### src/rtl/prng_burst.sv
// Burst-mode random word generator with run-time selectable LCG or Galois LFSR.
// Words are streamed over a valid/ready interface; prng_r_dat is always the state register.
module prng_burst #(
    parameter int unsigned PRNG_DAT_W = 25,
    parameter int unsigned LCG_A      = 1664525,
    parameter int unsigned LCG_C      = 12345,
    parameter logic [PRNG_DAT_W-1:0] LFSR_TAPS = PRNG_DAT_W'('h1200000),
    parameter int unsigned BURST_W    = 8
) (
    input  logic                  clk,
    input  logic                  rst,
    input  logic                  prng_t_sel,
    input  logic [1:0]            prng_typ_sel,
    input  logic [PRNG_DAT_W-1:0] prng_t_dat,
    input  logic [BURST_W-1:0]    prng_burst_len,
    output logic [PRNG_DAT_W-1:0] prng_r_dat,
    output logic                  prng_r_vld,
    input  logic                  prng_r_rdy,
    output logic                  prng_busy,
    output logic                  prng_err
);

    // state | meaning
    // IDLE  | no burst pending; seed, mode and start commands are accepted
    // RUN   | burst in flight; prng_r_dat is an unconsumed word, cnt = words left
    typedef enum logic {
        ST_IDLE = 1'b0,
        ST_RUN  = 1'b1
    } fsm_t;

    localparam logic [1:0] CMD_HALT  = 2'd0;
    localparam logic [1:0] CMD_START = 2'd1;
    localparam logic [1:0] CMD_SEED  = 2'd2;
    localparam logic [1:0] CMD_MODE  = 2'd3;

    localparam logic [PRNG_DAT_W-1:0] LCG_A_W = PRNG_DAT_W'(LCG_A);
    localparam logic [PRNG_DAT_W-1:0] LCG_C_W = PRNG_DAT_W'(LCG_C);
    localparam logic [PRNG_DAT_W-1:0] DAT_ZERO = '0;
    localparam logic [PRNG_DAT_W-1:0] DAT_ONE  = PRNG_DAT_W'(1);
    localparam logic [BURST_W-1:0]    CNT_ZERO = '0;
    localparam logic [BURST_W-1:0]    CNT_TC   = BURST_W'(1);

    localparam logic MODE_LCG  = 1'b0;
    localparam logic MODE_LFSR = 1'b1;

    fsm_t                  fsm_q,   fsm_d;
    logic [PRNG_DAT_W-1:0] state_q, state_d;
    logic                  mode_q,  mode_d;
    logic [BURST_W-1:0]    cnt_q,   cnt_d;
    logic                  err_q,   err_d;

    logic [PRNG_DAT_W-1:0] state_nxt;
    logic                  cmd_halt;
    logic                  cmd_start;
    logic                  cmd_seed;
    logic                  cmd_mode;
    logic                  handshake;
    logic                  cnt_last;

    function automatic logic [PRNG_DAT_W-1:0] lcg_next(input logic [PRNG_DAT_W-1:0] s);
        return s * LCG_A_W + LCG_C_W;
    endfunction

    function automatic logic [PRNG_DAT_W-1:0] lfsr_next(input logic [PRNG_DAT_W-1:0] s);
        return s[0] ? ((s >> 1) ^ LFSR_TAPS) : (s >> 1);
    endfunction

    assign state_nxt = (mode_q == MODE_LFSR) ? lfsr_next(state_q) : lcg_next(state_q);

    assign cmd_halt  = prng_t_sel && (prng_typ_sel == CMD_HALT);
    assign cmd_start = prng_t_sel && (prng_typ_sel == CMD_START);
    assign cmd_seed  = prng_t_sel && (prng_typ_sel == CMD_SEED);
    assign cmd_mode  = prng_t_sel && (prng_typ_sel == CMD_MODE);

    assign handshake = (fsm_q == ST_RUN) && prng_r_rdy;
    assign cnt_last  = (cnt_q == CNT_TC);

    always_comb begin
        fsm_d   = fsm_q;
        state_d = state_q;
        mode_d  = mode_q;
        cnt_d   = cnt_q;
        err_d   = err_q;

        unique case (fsm_q)
            ST_IDLE: begin
                if (cmd_start && (prng_burst_len != CNT_ZERO)) begin
                    state_d = state_nxt;
                    cnt_d   = prng_burst_len;
                    fsm_d   = ST_RUN;
                end else if (cmd_seed) begin
                    // An all-zero seed would lock the LFSR, so it is refused.
                    if ((mode_q == MODE_LFSR) && (prng_t_dat == DAT_ZERO)) begin
                        err_d = 1'b1;
                    end else begin
                        state_d = prng_t_dat;
                        err_d   = 1'b0;
                    end
                end else if (cmd_mode) begin
                    mode_d = prng_t_dat[0];
                    if ((prng_t_dat[0] == MODE_LFSR) && (state_q == DAT_ZERO)) begin
                        state_d = DAT_ONE;
                        err_d   = 1'b1;
                    end
                end
            end

            ST_RUN: begin
                if (cmd_halt) begin
                    // Abort wins over a same-edge handshake; state is left as the last word.
                    fsm_d = ST_IDLE;
                    cnt_d = CNT_ZERO;
                end else begin
                    if (cmd_start || cmd_seed || cmd_mode) begin
                        err_d = 1'b1;
                    end
                    if (handshake) begin
                        if (cnt_last) begin
                            fsm_d = ST_IDLE;
                            cnt_d = CNT_ZERO;
                        end else begin
                            state_d = state_nxt;
                            cnt_d   = cnt_q - CNT_TC;
                        end
                    end
                end
            end

            default: begin
                fsm_d = ST_IDLE;
                cnt_d = CNT_ZERO;
            end
        endcase
    end

    always_ff @(posedge clk or posedge rst) begin
        if (rst) begin
            fsm_q   <= ST_IDLE;
            state_q <= DAT_ZERO;
            mode_q  <= MODE_LCG;
            cnt_q   <= CNT_ZERO;
            err_q   <= 1'b0;
        end else begin
            fsm_q   <= fsm_d;
            state_q <= state_d;
            mode_q  <= mode_d;
            cnt_q   <= cnt_d;
            err_q   <= err_d;
        end
    end

    assign prng_r_dat = state_q;
    assign prng_r_vld = (fsm_q == ST_RUN);
    assign prng_busy  = (fsm_q == ST_RUN);
    assign prng_err   = err_q;

endmodule

### config.mk
export PLATFORM = ihp-sg13g2
export DESIGN_NAME = prng_burst
export DESIGN_NICKNAME = d
export VERILOG_FILES = /design/src/rtl/prng_burst.sv
export SDC_FILE = /design/constraint.sdc
export NUM_CORES = 1
export LEC_CHECK = 0
export ABC_CLOCK_PERIOD_IN_PS = 6900
export BUFFER_PORTS_ARGS = -buffer_cell sg13g2_buf_4
export CAP_MARGIN = 20
export CORE_MARGIN = 22
export CORE_UTILIZATION = 45
export CTS_CLUSTER_DIAMETER = 30
export CTS_CLUSTER_SIZE = 5
export DETAILED_ROUTE_END_ITERATION = 7
export PLACE_DENSITY_LB_ADDON = 0.05
export SYNTH_ARGS = -nofsm -noshare
export SYNTH_HDL_FRONTEND = slang
export SYNTH_SLANG_ARGS = --single-unit
### constraint.sdc
create_clock -name clk -period 6.9 [get_ports clk]
set_input_delay 1.38 -clock clk [delete_from_list [all_inputs] [get_ports clk]]
set_output_delay 1.38 -clock clk [all_outputs]
set_load 0.05 [all_outputs]
==> results of run 1 <==
## worst paths after layout
path                            slack (ps)  cells after the start          start        endpoint
worst max-delay path                  2700                     22  prng_r_dat[4]  prng_r_dat[23]
worst min-delay path                   320                      2       cnt_q[7]        cnt_q[7]
worst max register to register        2700                     22  prng_r_dat[4]  prng_r_dat[23]
worst min register to register         320                      2       cnt_q[7]        cnt_q[7]
max in group asynchronous             4610                      5            rst   prng_r_dat[2]
min in group asynchronous             1500                      2            rst        prng_err
## worst max-delay path, stage by stage (launching register included)
cell      delay [ps]
dfrbpq_1         180
buf_1            190
buf_1            210
buf_1            170
buf_1            170
nor2b_1          390
a21oi_1          210
nor2_1           210
xnor2_1          140
nor3_1           300
nor3_2           180
o21ai_1          220
and4_1           210
a221oi_1          60
nor3_1           220
o21ai_1          200
or2_1            170
a221oi_1         200
o21ai_1          110
nand2_2           50
xnor2_1          100
o21ai_1           80
mux2_1           120
## state kept, by name (all words and copies together), names as in the netlist
name / count
prng_r_dat: 25
cnt_q: 8
mode_q: 1
prng_busy: 1
prng_err: 1
## metrics by stage
stage	worst slack, ps	cell area (um2)
final	2700	19500
after CTS	2820	19500
after global routing	2410	19500
after global placement	2820	19200
after floorplan	3870	19700
after detailed placement	2840	19200
## cell families (layout without fill, tap and decap cells)
| kind of cell | after synthesis | count (layout) | share of synthesized area, % |
|---|---|---|---|
| buffers and inverters | 256 | 289 | 14.5 |
| AOI/OAI and AO/OA | 539 | 539 | 28.1 |
| DFF | 36 | 36 | 8.97 |
| muxes | 24 | 24 | 2.21 |
| xor gates and xnor gates | 206 | 206 | 15.2 |
| and+or+nand+nor | 682 | 682 | 31.0 |
## layout make-up
type / instances / area share [%]
clock buffers: 9 / 1.09
clock inverters: 4 / 0.112
inverters: 44 / 1.29
multi-input cells: 1451 / 77.3
flip-flops and latches: 36 / 9.06
repair buffers: 232 / 11.1
## metal layers
| metal | up-vias | GRT usage (%) | part of all wire, % |
|---|---|---|---|
| Metal3 | 437 | 19.4 | 49 |
| Metal2 | 5884 | 24.7 | 46 |
| Metal4 | 4 | 0.251 | 5.2 |
| Metal5 | - | 0.112 | 0.27 |
| Metal1 | 6112 | - | - |
## Yosys cell counts
library cell  count
o21ai_1         197
xnor2_1         169
a21oi_1         168
nand2_1         148
nor2_1          136
buf_1            94
nand2b_1         64
a22oi_1          59
a221oi_1         58
nor3_1           56
buf_2            54
nor2b_1          53
a21o_1           50
nand3_1          48
and2_1           40
inv_1            38
xor2_1           37
dfrbpq_1         36
buf_8            32
nor4_1           26
buf_4            25
mux2_1           24
or2_1            19
nand3b_1         16
nand4_1          15
and3_1           11
or3_1            10
and4_1            7
buf_16            7
nor3_2            7
inv_2             6
a21oi_2           5
and3_2            5
nand2b_2          5
or4_1             5
nand2_2           3
nor2_2            3
nor2b_2           3
a21o_2            2
nor4_2            2
==> results.md, run 1 <==
* Max-fanout violation count at 0
* Synth unique cells at 40
* # DRC at 0
* Ratio of cells with drive above 1 in the final layout at 6.53%
* H-Tree Depth at 3
* Status: completed
* WL Metal4 at 2850 um
* Setup Viol. Count Final at 0
* Crit. End Element: register
* WL/cell at approximately 31 um
* Die W at around 250 um
* Largest net degree at the start of global routing at 9
* TAP cells at 0
* Max-cap violations at 0
* Detailed Route WL at 54900 um
* Worst slew margin at 74.7%
* Die Area at 64000 um2
* Syn Nets at approximately 1.8k
* Overall global routing resource usage at 11.0%
* Area of the multi-input gates at 15000 um2
* Dpl hpwl at 45800 um
* Die Ht at 253 um
* Total negative slack at 0 ps
* Clock Tree Buf Depth at 2
* Avg Cell Area, Syn at 11.3 um2
* Worst Path Arrival at ~4300 ps
* Seq/Total Area, Yosys at 8.97%
* Ys Warns at 1
* Total clock sinks at 36
* Core Region at 43400 um2
* Hold buffers post-CTS at 0
* RSZ-0062 raised after global routing: no
* Setup Buffers After CTS at 0
* Antenna Nets Post-Route at 0
* Commonest non-fill, non-tap cells in the layout: o21ai_1, xnor2_1, a21oi_1
* Hold WC Path Type: reg2reg
* Req. time, crit path at 6960 ps
* CP Max Fanout at 8
* Drt pass-1 iters at 5
* Fin cells at between 1.5k and 2k
* # fillers at 2867
* Final Util at between 40 and 50%
* First DRT Iteration DRCs at 768
* DR vias at 12.4k
* IO Count at 67
* Post-Synthesis Cells at 1743
* NumNets Final at 1813
* Synth-to-Final Area Change at -1.07%
* Cts repair resizes at 0
* Initial Utilization at 45.3%
* Hold slack final at ~320 ps
* Fin. Hold Viols at 0
* ANT cells at 0
* Wire length on Metal2 at approximately 25000 um
* Worst-path clk slew at 30 ps
* Yosys reg bits at 36
* First-pass GRT wire length at 82700 um
* PortBufs at 66
* Fin crit period at 4200 ps
* FF/Latch Area at 1760 um2
* Max Clock Freq at 0.238 GHz
* Setup Skew at 3.36 ps
* Later-pin clock latency in the skew report at 180 ps
* Startpoint Class: register
* Initial antenna violation count at 0
* Metal3 WL at 26900 um
* Post-synth top area cell: xnor2_1
* Post-synthesis cell area at 19700 um2
* Vias per cell at 7.00
* Main area contributors after synthesis: xnor2_1, o21ai_1, dfrbpq_1, a21oi_1, nand2_1
* Gpl congestion at 0.538
* Placed Cells incl. Taps at 1763
* Area share of the largest cell type after synthesis at 12.5%
* CP Class: reg2reg
* Pins over their slew limit at 0
* Most common cell after layout, fill and taps aside: o21ai_1
* Row Count at 55
* Grt ovf at 0
* Final Cycle Share at about three fifths
* Vias in the first global route at 12.1k
* CTS Root Cell: buf_8
* CTS Buf Count at 9
* CTS tree: done
* Worst slew pin tran at 634 ps
Power of run 1 is not shown: default switching activity piles up to over one toggle a cycle in this logic, so the estimate is an artifact.
==> run 2: changes to the inputs <==
--- a/config.mk
+++ b/config.mk
@@ -5,7 +5,7 @@
 export SDC_FILE = /design/constraint.sdc
 export NUM_CORES = 1
 export LEC_CHECK = 0
-export ABC_CLOCK_PERIOD_IN_PS = 6900
+export ABC_CLOCK_PERIOD_IN_PS = 3800
 export BUFFER_PORTS_ARGS = -buffer_cell sg13g2_buf_4
 export CAP_MARGIN = 20
 export CORE_MARGIN = 22
==> constraint.sdc (replaced) <==
create_clock -name clk -period 3.8 [get_ports clk]
set_input_delay 0.76 -clock clk [delete_from_list [all_inputs] [get_ports clk]]
set_output_delay 0.76 -clock clk [all_outputs]
set_load 0.05 [all_outputs]
==> run 2 against run 1 <==
Net effect: critical path depth shrank 2; sequential share of layout area shrank 0.17 points; worst hold slack lost 4.9 ps; first-iteration DRC count grew 11%; routed wire length grew 2.4%; critical endpoint is now prng_r_dat[22]; flip-flop and latch count is the same; register-to-register slack lost 2500 ps; via count grew 0.75%.
==> results.md, run 2 (synthesis gave the netlist of run 1 again) <==
* Worst Path Arrival at 3610 ps (was 4250 ps)
* Gpl congestion at 0.536 (was 0.538)
* Worst slew margin at 81.2% (was 74.7%)
* RSZ-0062 raised after global routing: no (unchanged)
* Startpoint Class: register (unchanged)
* Drt pass-1 iters at 4 (was 5)
* Max reg flops at 25 (unchanged)
* Reg2reg setup slack at 250 ps (was 2700 ps)
* Post-place instance area at 19500 um2 (was 19200 um2)
* Crit. End Element: register (unchanged)
* Total negative slack at 0 ps (unchanged)
* Max-fanout violation count at 0 (unchanged)
* Row Count at 55 (unchanged)
* Dpl hpwl at 46900 um (was 45800 um)
* Final Cycle Share at 93.5% (was 60.8%)
* DR vias at 12.5k (was 12.4k)
* NumNets Final at 1861 (was 1813)
* PortBufs at 66 (unchanged)
* Most common cell after layout, fill and taps aside: buf_1 (was o21ai_1)
* Commonest non-fill, non-tap cells in the layout: buf_1, o21ai_1, xnor2_1 (was o21ai_1, xnor2_1, a21oi_1)
* Worst slew pin tran at 471 ps (was 634 ps)
* Core Region at 43400 um2 (unchanged)
* Fin crit period at 3550 ps (was 4200 ps)
* Largest net degree at the start of global routing at 9 (unchanged)
* Placed Cells incl. Taps at 1804 (was 1763)
* Design Area, Final at 19800 um2 (was 19500 um2)
* Crit-path cells: buf_1 > buf_1 > nand2b_1 > a21oi_1 > a21oi_1 > a221oi_1 > or4_1 > a221oi_1 > or3_1 > nand3b_1 > and3_1 > nor3_1 > o21ai_1 > or2_1 > a21o_2 > a21o_1 > o21ai_1 > xor2_1 > o21ai_1 > mux2_1 (was buf_1 > buf_1 > buf_1 > buf_1 > nor2b_1 > a21oi_1 > nor2_1 > xnor2_1 > nor3_1 > nor3_2 > o21ai_1 > and4_1 > a221oi_1 > nor3_1 > o21ai_1 > or2_1 > a221oi_1 > o21ai_1 > nand2_2 > xnor2_1 > o21ai_1 > mux2_1)
* Total clock sinks at 36 (unchanged)
* Status: completed (unchanged)
* Most used cell, CP: o21ai_1
* CTS Buf Count at 9 (unchanged)
* Max Clock Freq at 0.281 GHz (was 0.238 GHz)
* ANT cells at 0 (unchanged)
* Fin. Hold Viols at 0 (unchanged)
* CTS Root Cell: buf_8 (unchanged)
* Later-pin clock latency in the skew report at 180 ps (about the same)
* CP max-delay cell: dfrbpq_1 (was nor2b_1)
* CP Class: reg2reg (unchanged)
* Hold WC Path Type: reg2reg (unchanged)
* First DRT Iteration DRCs at 855 (was 768)
* Clock Tree Buf Depth at 2 (unchanged)
* CTS tree: done (unchanged)
* Die W at 253 um (unchanged)
* Ratio of cells with drive above 1 in the final layout at 7.24% (was 6.53%)
* H-Tree Depth at 3 (unchanged)
* Initial Utilization at 45.3% (unchanged)
* Initial antenna violation count at 0 (unchanged)
* TAP cells at 0 (unchanged)
* Pins over their slew limit at 0 (unchanged)
* Req. time, crit path at 3860 ps (was 6960 ps)
* PnR worst setup slack at 246 ps (was 2700 ps)
* CP max stage delay at 280 ps (was 390 ps)
* Overall global routing resource usage at 11.3% (was 11.0%)
* Detailed Route WL at 56200 um (was 54900 um)
* Setup Viol. Count Final at 0 (unchanged)
* Die Area at 64000 um2 (unchanged)
* Setup Skew at 7.20 ps (was 3.36 ps)
* Grt ovf at 0 (unchanged)
* IO Count at 67 (unchanged)
* Vias in the first global route at 12.4k (was 12.1k)
* Fin cells at 1824 (was 1776)
* Antenna Nets Post-Route at 0 (unchanged)
* # DRC at 0 (unchanged)
* Max-cap violations at 0 (unchanged)
* First-pass GRT wire length at 84800 um (was 82700 um)
* Die Ht at 253 um (unchanged)
* Vias per cell at 6.87 (was 7.00)
* Synth-to-Final Area Change at 0.849% (was -1.07%)
* Worst-path clk slew at 40 ps (was 30 ps)
* WL/cell at 30.8 um (was 30.9 um)
* CP Max Fanout at 8 (unchanged)
* Pre-CTS setup slack at 200 ps (was 2840 ps)
-- run 2: changes by cell type in the layout (fill, tap and decap cells not counted), sizes merged --
cell	delta
buf	+48
-- run 2: final cells by class --
cell class / instances / area (um2)
sequential: 36 / 1760
clock inverter: 4 / 21.8
clock buffer: 9 / 212
timing repair buffer: 280 / 2540
fill: 2893 / 23600
inverter: 44 / 250
multi-input combinational: 1451 / 15000
-- run 2: path summary, 6_finish.rpt --
| path | from | to | cells after the start |
|---|---|---|---|
| max in group asynchronous | rst | prng_r_dat[22] | 5 |
| setup reg to reg | prng_r_dat[4] | prng_r_dat[22] | 20 |
| setup / recovery | prng_r_dat[4] | prng_r_dat[22] | 20 |
| min in group asynchronous | rst | cnt_q[4] | 2 |
| hold reg to reg | cnt_q[7] | cnt_q[7] | 2 |
| hold / removal | cnt_q[7] | cnt_q[7] | 2 |
-- run 2: worst max-delay path, delay by kind of cell (launching register included) --
kind,cells,cell delay (ps)
AO/OA/AOI/OAI,9,1180
buffers and inverters,2,390
flip-flops,1,280
XOR/XNOR,1,160
multiplexers,1,120
AND/OR/NAND/NOR,7,1300
-- run 2: repair_timing --
action,CTS,global route
hold buffers,0,0
setup buffers,0,7
hold endpoints to repair,0,0
gates resized for setup,0,1
endpoints found under the setup margin,0,4
-- run 2: metal layers --
layer	global-route usage, %	share of wire [%]	wire, um
Metal2	25.0	46	25700
Metal5	0	0.098	55
Metal3	20.3	50	28000
Metal4	0.352	4.4	2450
-- run 2: stage by stage --
stage / hold WS [ps] / utilization, %
2_1_floorplan: 281 / -
3_3_place_gp: 303 / 45.0
3_5_place_dp: 310 / 45.0
4_1_cts: 315 / 45.6
5_1_grt: 346 / 45.7
6_report: 315 / 45.7
Power of run 2 is left out for the same reason.
==> run 3: changes to the inputs <==
--- a/config.mk
+++ b/config.mk
@@ -5,7 +5,7 @@
 export SDC_FILE = /design/constraint.sdc
 export NUM_CORES = 1
 export LEC_CHECK = 0
-export ABC_CLOCK_PERIOD_IN_PS = 3800
+export ABC_CLOCK_PERIOD_IN_PS = 3500
 export BUFFER_PORTS_ARGS = -buffer_cell sg13g2_buf_4
 export CAP_MARGIN = 20
 export CORE_MARGIN = 22
==> constraint.sdc (replaced) <==
create_clock -name clk -period 3.5 [get_ports clk]
set_input_delay 0.7 -clock clk [delete_from_list [all_inputs] [get_ports clk]]
set_output_delay 0.7 -clock clk [all_outputs]
set_load 0.05 [all_outputs]
==> run 3 against run 2 <==
Net effect: final area increased by 3.1%; routed wire length increased by 0.71%; flip-flop and latch count unchanged; count of clock-buffer cells in the layout unchanged; clock skew decreased by 2.8 ps.
==> results.md, run 3 (synthesis gave the netlist of run 1 again) <==
* Later-pin clock latency in the skew report at 190 ps (was 180 ps)
* Grt ovf at 0 (unchanged)
* Critical Path Start: prng_r_dat[5] (was prng_r_dat[4])
* FF-to-FF Start: prng_r_dat[5] (was prng_r_dat[4])
* CTS tree: done (unchanged)
* Crit-path cells: buf_1 > inv_1 > buf_1 > nor3_2 > a221oi_1 > buf_1 > a21o_1 > a221oi_1 > nand2_1 > and4_1 > nor4_2 > xnor2_1 > buf_2 > buf_1 > o21ai_1 > a221oi_1 > or2_1 > a221oi_1 > o21ai_1 > nand2_2 > xnor2_1 > o21ai_1 > mux2_1 (was buf_1 > buf_1 > nand2b_1 > a21oi_1 > a21oi_1 > a221oi_1 > or4_1 > a221oi_1 > or3_1 > nand3b_1 > and3_1 > nor3_1 > o21ai_1 > or2_1 > a21o_2 > a21o_1 > o21ai_1 > xor2_1 > o21ai_1 > mux2_1)
* Die Ht at 253 um (unchanged)
* Req. time, crit path at 3570 ps (was 3860 ps)
* Largest net degree at the start of global routing at 9 (unchanged)
* CP max-delay cell: dfrbpq_1 (unchanged)
* IO Count at 67 (unchanged)
* NumNets Final at 1918 (was 1861)
* Design Area, Final at 20500 um2 (was 19800 um2)
* Die W at 253 um (unchanged)
* Total negative slack at 0 ps (unchanged)
* Overall global routing resource usage at 11.4% (was 11.3%)
* CP Max Fanout at 8 (unchanged)
* Wire length on Metal2 at 25600 um (was 25700 um)
* Metal3 WL at 28300 um (was 28000 um)
* Worst slew pin tran at 413 ps (was 471 ps)
* TAP cells at 0 (unchanged)
* Area of the multi-input gates at 15100 um2 (was 15000 um2)
* Initial Utilization at 45.3% (unchanged)
* Worst reg2reg path depth at 23 (was 20)
* Hold slack final at 320 ps (was 315 ps)
* Worst Path Arrival at 3350 ps (was 3610 ps)
* Final Cycle Share at 93.9% (was 93.5%)
* Max-fanout violation count at 0 (unchanged)
* Drt pass-1 iters at 5 (was 4)
* Fin crit period at 3290 ps (was 3550 ps)
* Setup Skew at 4.39 ps (was 7.20 ps)
* Max reg flops at 25 (unchanged)
* Core Region at 43400 um2 (unchanged)
* FF/Latch Area at 1780 um2 (was 1760 um2)
* Clock Tree Buf Depth at 2 (unchanged)
* Worst-path clk slew at 30 ps (was 40 ps)
* Synth-to-Final Area Change at 4.00% (was 0.849%)
* Status: completed (unchanged)
* Ratio of cells with drive above 1 in the final layout at 9.89% (was 7.24%)
* First-pass GRT wire length at 84700 um (was 84800 um)
* Setup Viol. Count Final at 0 (unchanged)
* Reg-to-reg endpoint: prng_r_dat[23] (was prng_r_dat[22])
* Fin. Hold Viols at 0 (unchanged)
* Startpoint Class: register (unchanged)
* Worst slew margin at 83.5% (was 81.2%)
* Most common cell after layout, fill and taps aside: buf_1 (unchanged)
* Vias in the first global route at 12.3k (was 12.4k)
* DR vias at 12.8k (was 12.5k)
* Reg2reg setup slack at 210 ps (was 250 ps)
* # DRC at 0 (unchanged)
* Pre-CTS setup slack at 84.2 ps (was 200 ps)
* CTS Root Cell: buf_8 (unchanged)
* Total clock sinks at 36 (unchanged)
* Critical path endpoint: prng_r_dat[23] (was prng_r_dat[22])
* Detailed Route WL at 56600 um (was 56200 um)
* Die Area at 64000 um2 (unchanged)
* ANT cells at 0 (unchanged)
* PortBufs at 66 (unchanged)
* CP max stage delay at 300 ps (was 280 ps)
* Crit. End Element: register (unchanged)
* WL Metal4 at 2600 um (was 2450 um)
* Hold buffers post-CTS at 0 (unchanged)
* CP delay by family, top: compound AO/OA/AOI/OAI gates (was simple AND/OR/NAND/NOR gates)
* First DRT Iteration DRCs at 793 (was 855)
* WL/cell at 30.1 um (was 30.8 um)
* Initial antenna violation count at 0 (unchanged)
* Stages on the worst setup path at 23 (was 20)
* Max-cap violations at 0 (unchanged)
* CP Class: reg2reg (unchanged)
* Post-place instance area at 19800 um2 (was 19500 um2)
* Vias per cell at 6.79 (was 6.87)
* Max Clock Freq at 0.304 GHz (was 0.281 GHz)
* Hold WC Path Type: reg2reg (unchanged)
* Crit path buf inv count at 6 (was 2)
* Row Count at 55 (unchanged)
* CTS Buf Count at 9 (unchanged)
* Antenna Nets Post-Route at 0 (unchanged)
* Commonest non-fill, non-tap cells in the layout: buf_1, o21ai_1, xnor2_1 (unchanged)
* Pins over their slew limit at 0 (unchanged)
* Gpl congestion at 0.529 (was 0.536)
* Dpl hpwl at 47300 um (was 46900 um)
* H-Tree Depth at 3 (unchanged)
* # fillers at 2876 (was 2893)
* PnR worst setup slack at 213 ps (was 246 ps)
[run 3: how the worst min path moves through the flow]
stage	slack, ps	endpoint	from	cells past startpoint
3_3_place_gp	310	prng_r_dat[16]	prng_r_dat[16]	2
2_1_floorplan	280	cnt_q[7]	cnt_q[7]	2
3_5_place_dp	310	cnt_q[7]	cnt_q[7]	2
4_1_cts	320	prng_r_dat[16]	prng_r_dat[16]	2
6_report	320	cnt_q[7]	cnt_q[7]	2
5_1_grt	350	prng_r_dat[16]	prng_r_dat[16]	2
[run 3: cell type report]
cell class / count / share of cell area, %
multi-input cells: 1451 / 73.8
repair buffers: 337 / 15.2
flip-flops and latches: 36 / 8.68
inverters: 44 / 1.22
clock buffers: 9 / 1.04
clock inverters: 4 / 0.106
[run 3: worst reg2reg max path, stage delays in order (launching register included)]
cell and delay, ps:
dfrbpq_1 300, buf_1 160, inv_1 50, buf_1 170
nor3_2 160, a221oi_1 110, buf_1 140, a21o_1 120
a221oi_1 200, nand2_1 140, and4_1 110, nor4_2 180
xnor2_1 130, buf_2 120, buf_1 110, o21ai_1 70
a221oi_1 140, or2_1 120, a221oi_1 100, o21ai_1 130
nand2_2 70, xnor2_1 110, o21ai_1 100, mux2_1 120
[run 3: layer usage]
layer | global-route usage, % | share of wire [%] | vias up
Metal4 | 0.325 | 4.6 | 16
Metal3 | 20.3 | 50 | 389
Metal5 | 0 | 0.11 | -
Metal2 | 25.4 | 45 | 6035
Metal1 | - | - | 6330
[run 3: through the flow]
| step | utilization (%) | cells |
|---|---|---|
| floorplan | - | 1743 |
| global placement | 45.7 | 1834 |
| detailed placement | 45.7 | 1834 |
| CTS | 46.3 | 1847 |
| global route | 47.1 | 1881 |
| finish | 47.1 | 1881 |
[run 3: what timing repair did]
item                                    in CTS  in global routing
gates resized for setup                      0                 28
setup buffers                                0                 34
endpoints found under the setup margin       0                  7
Power of run 3 is left out for the same reason.
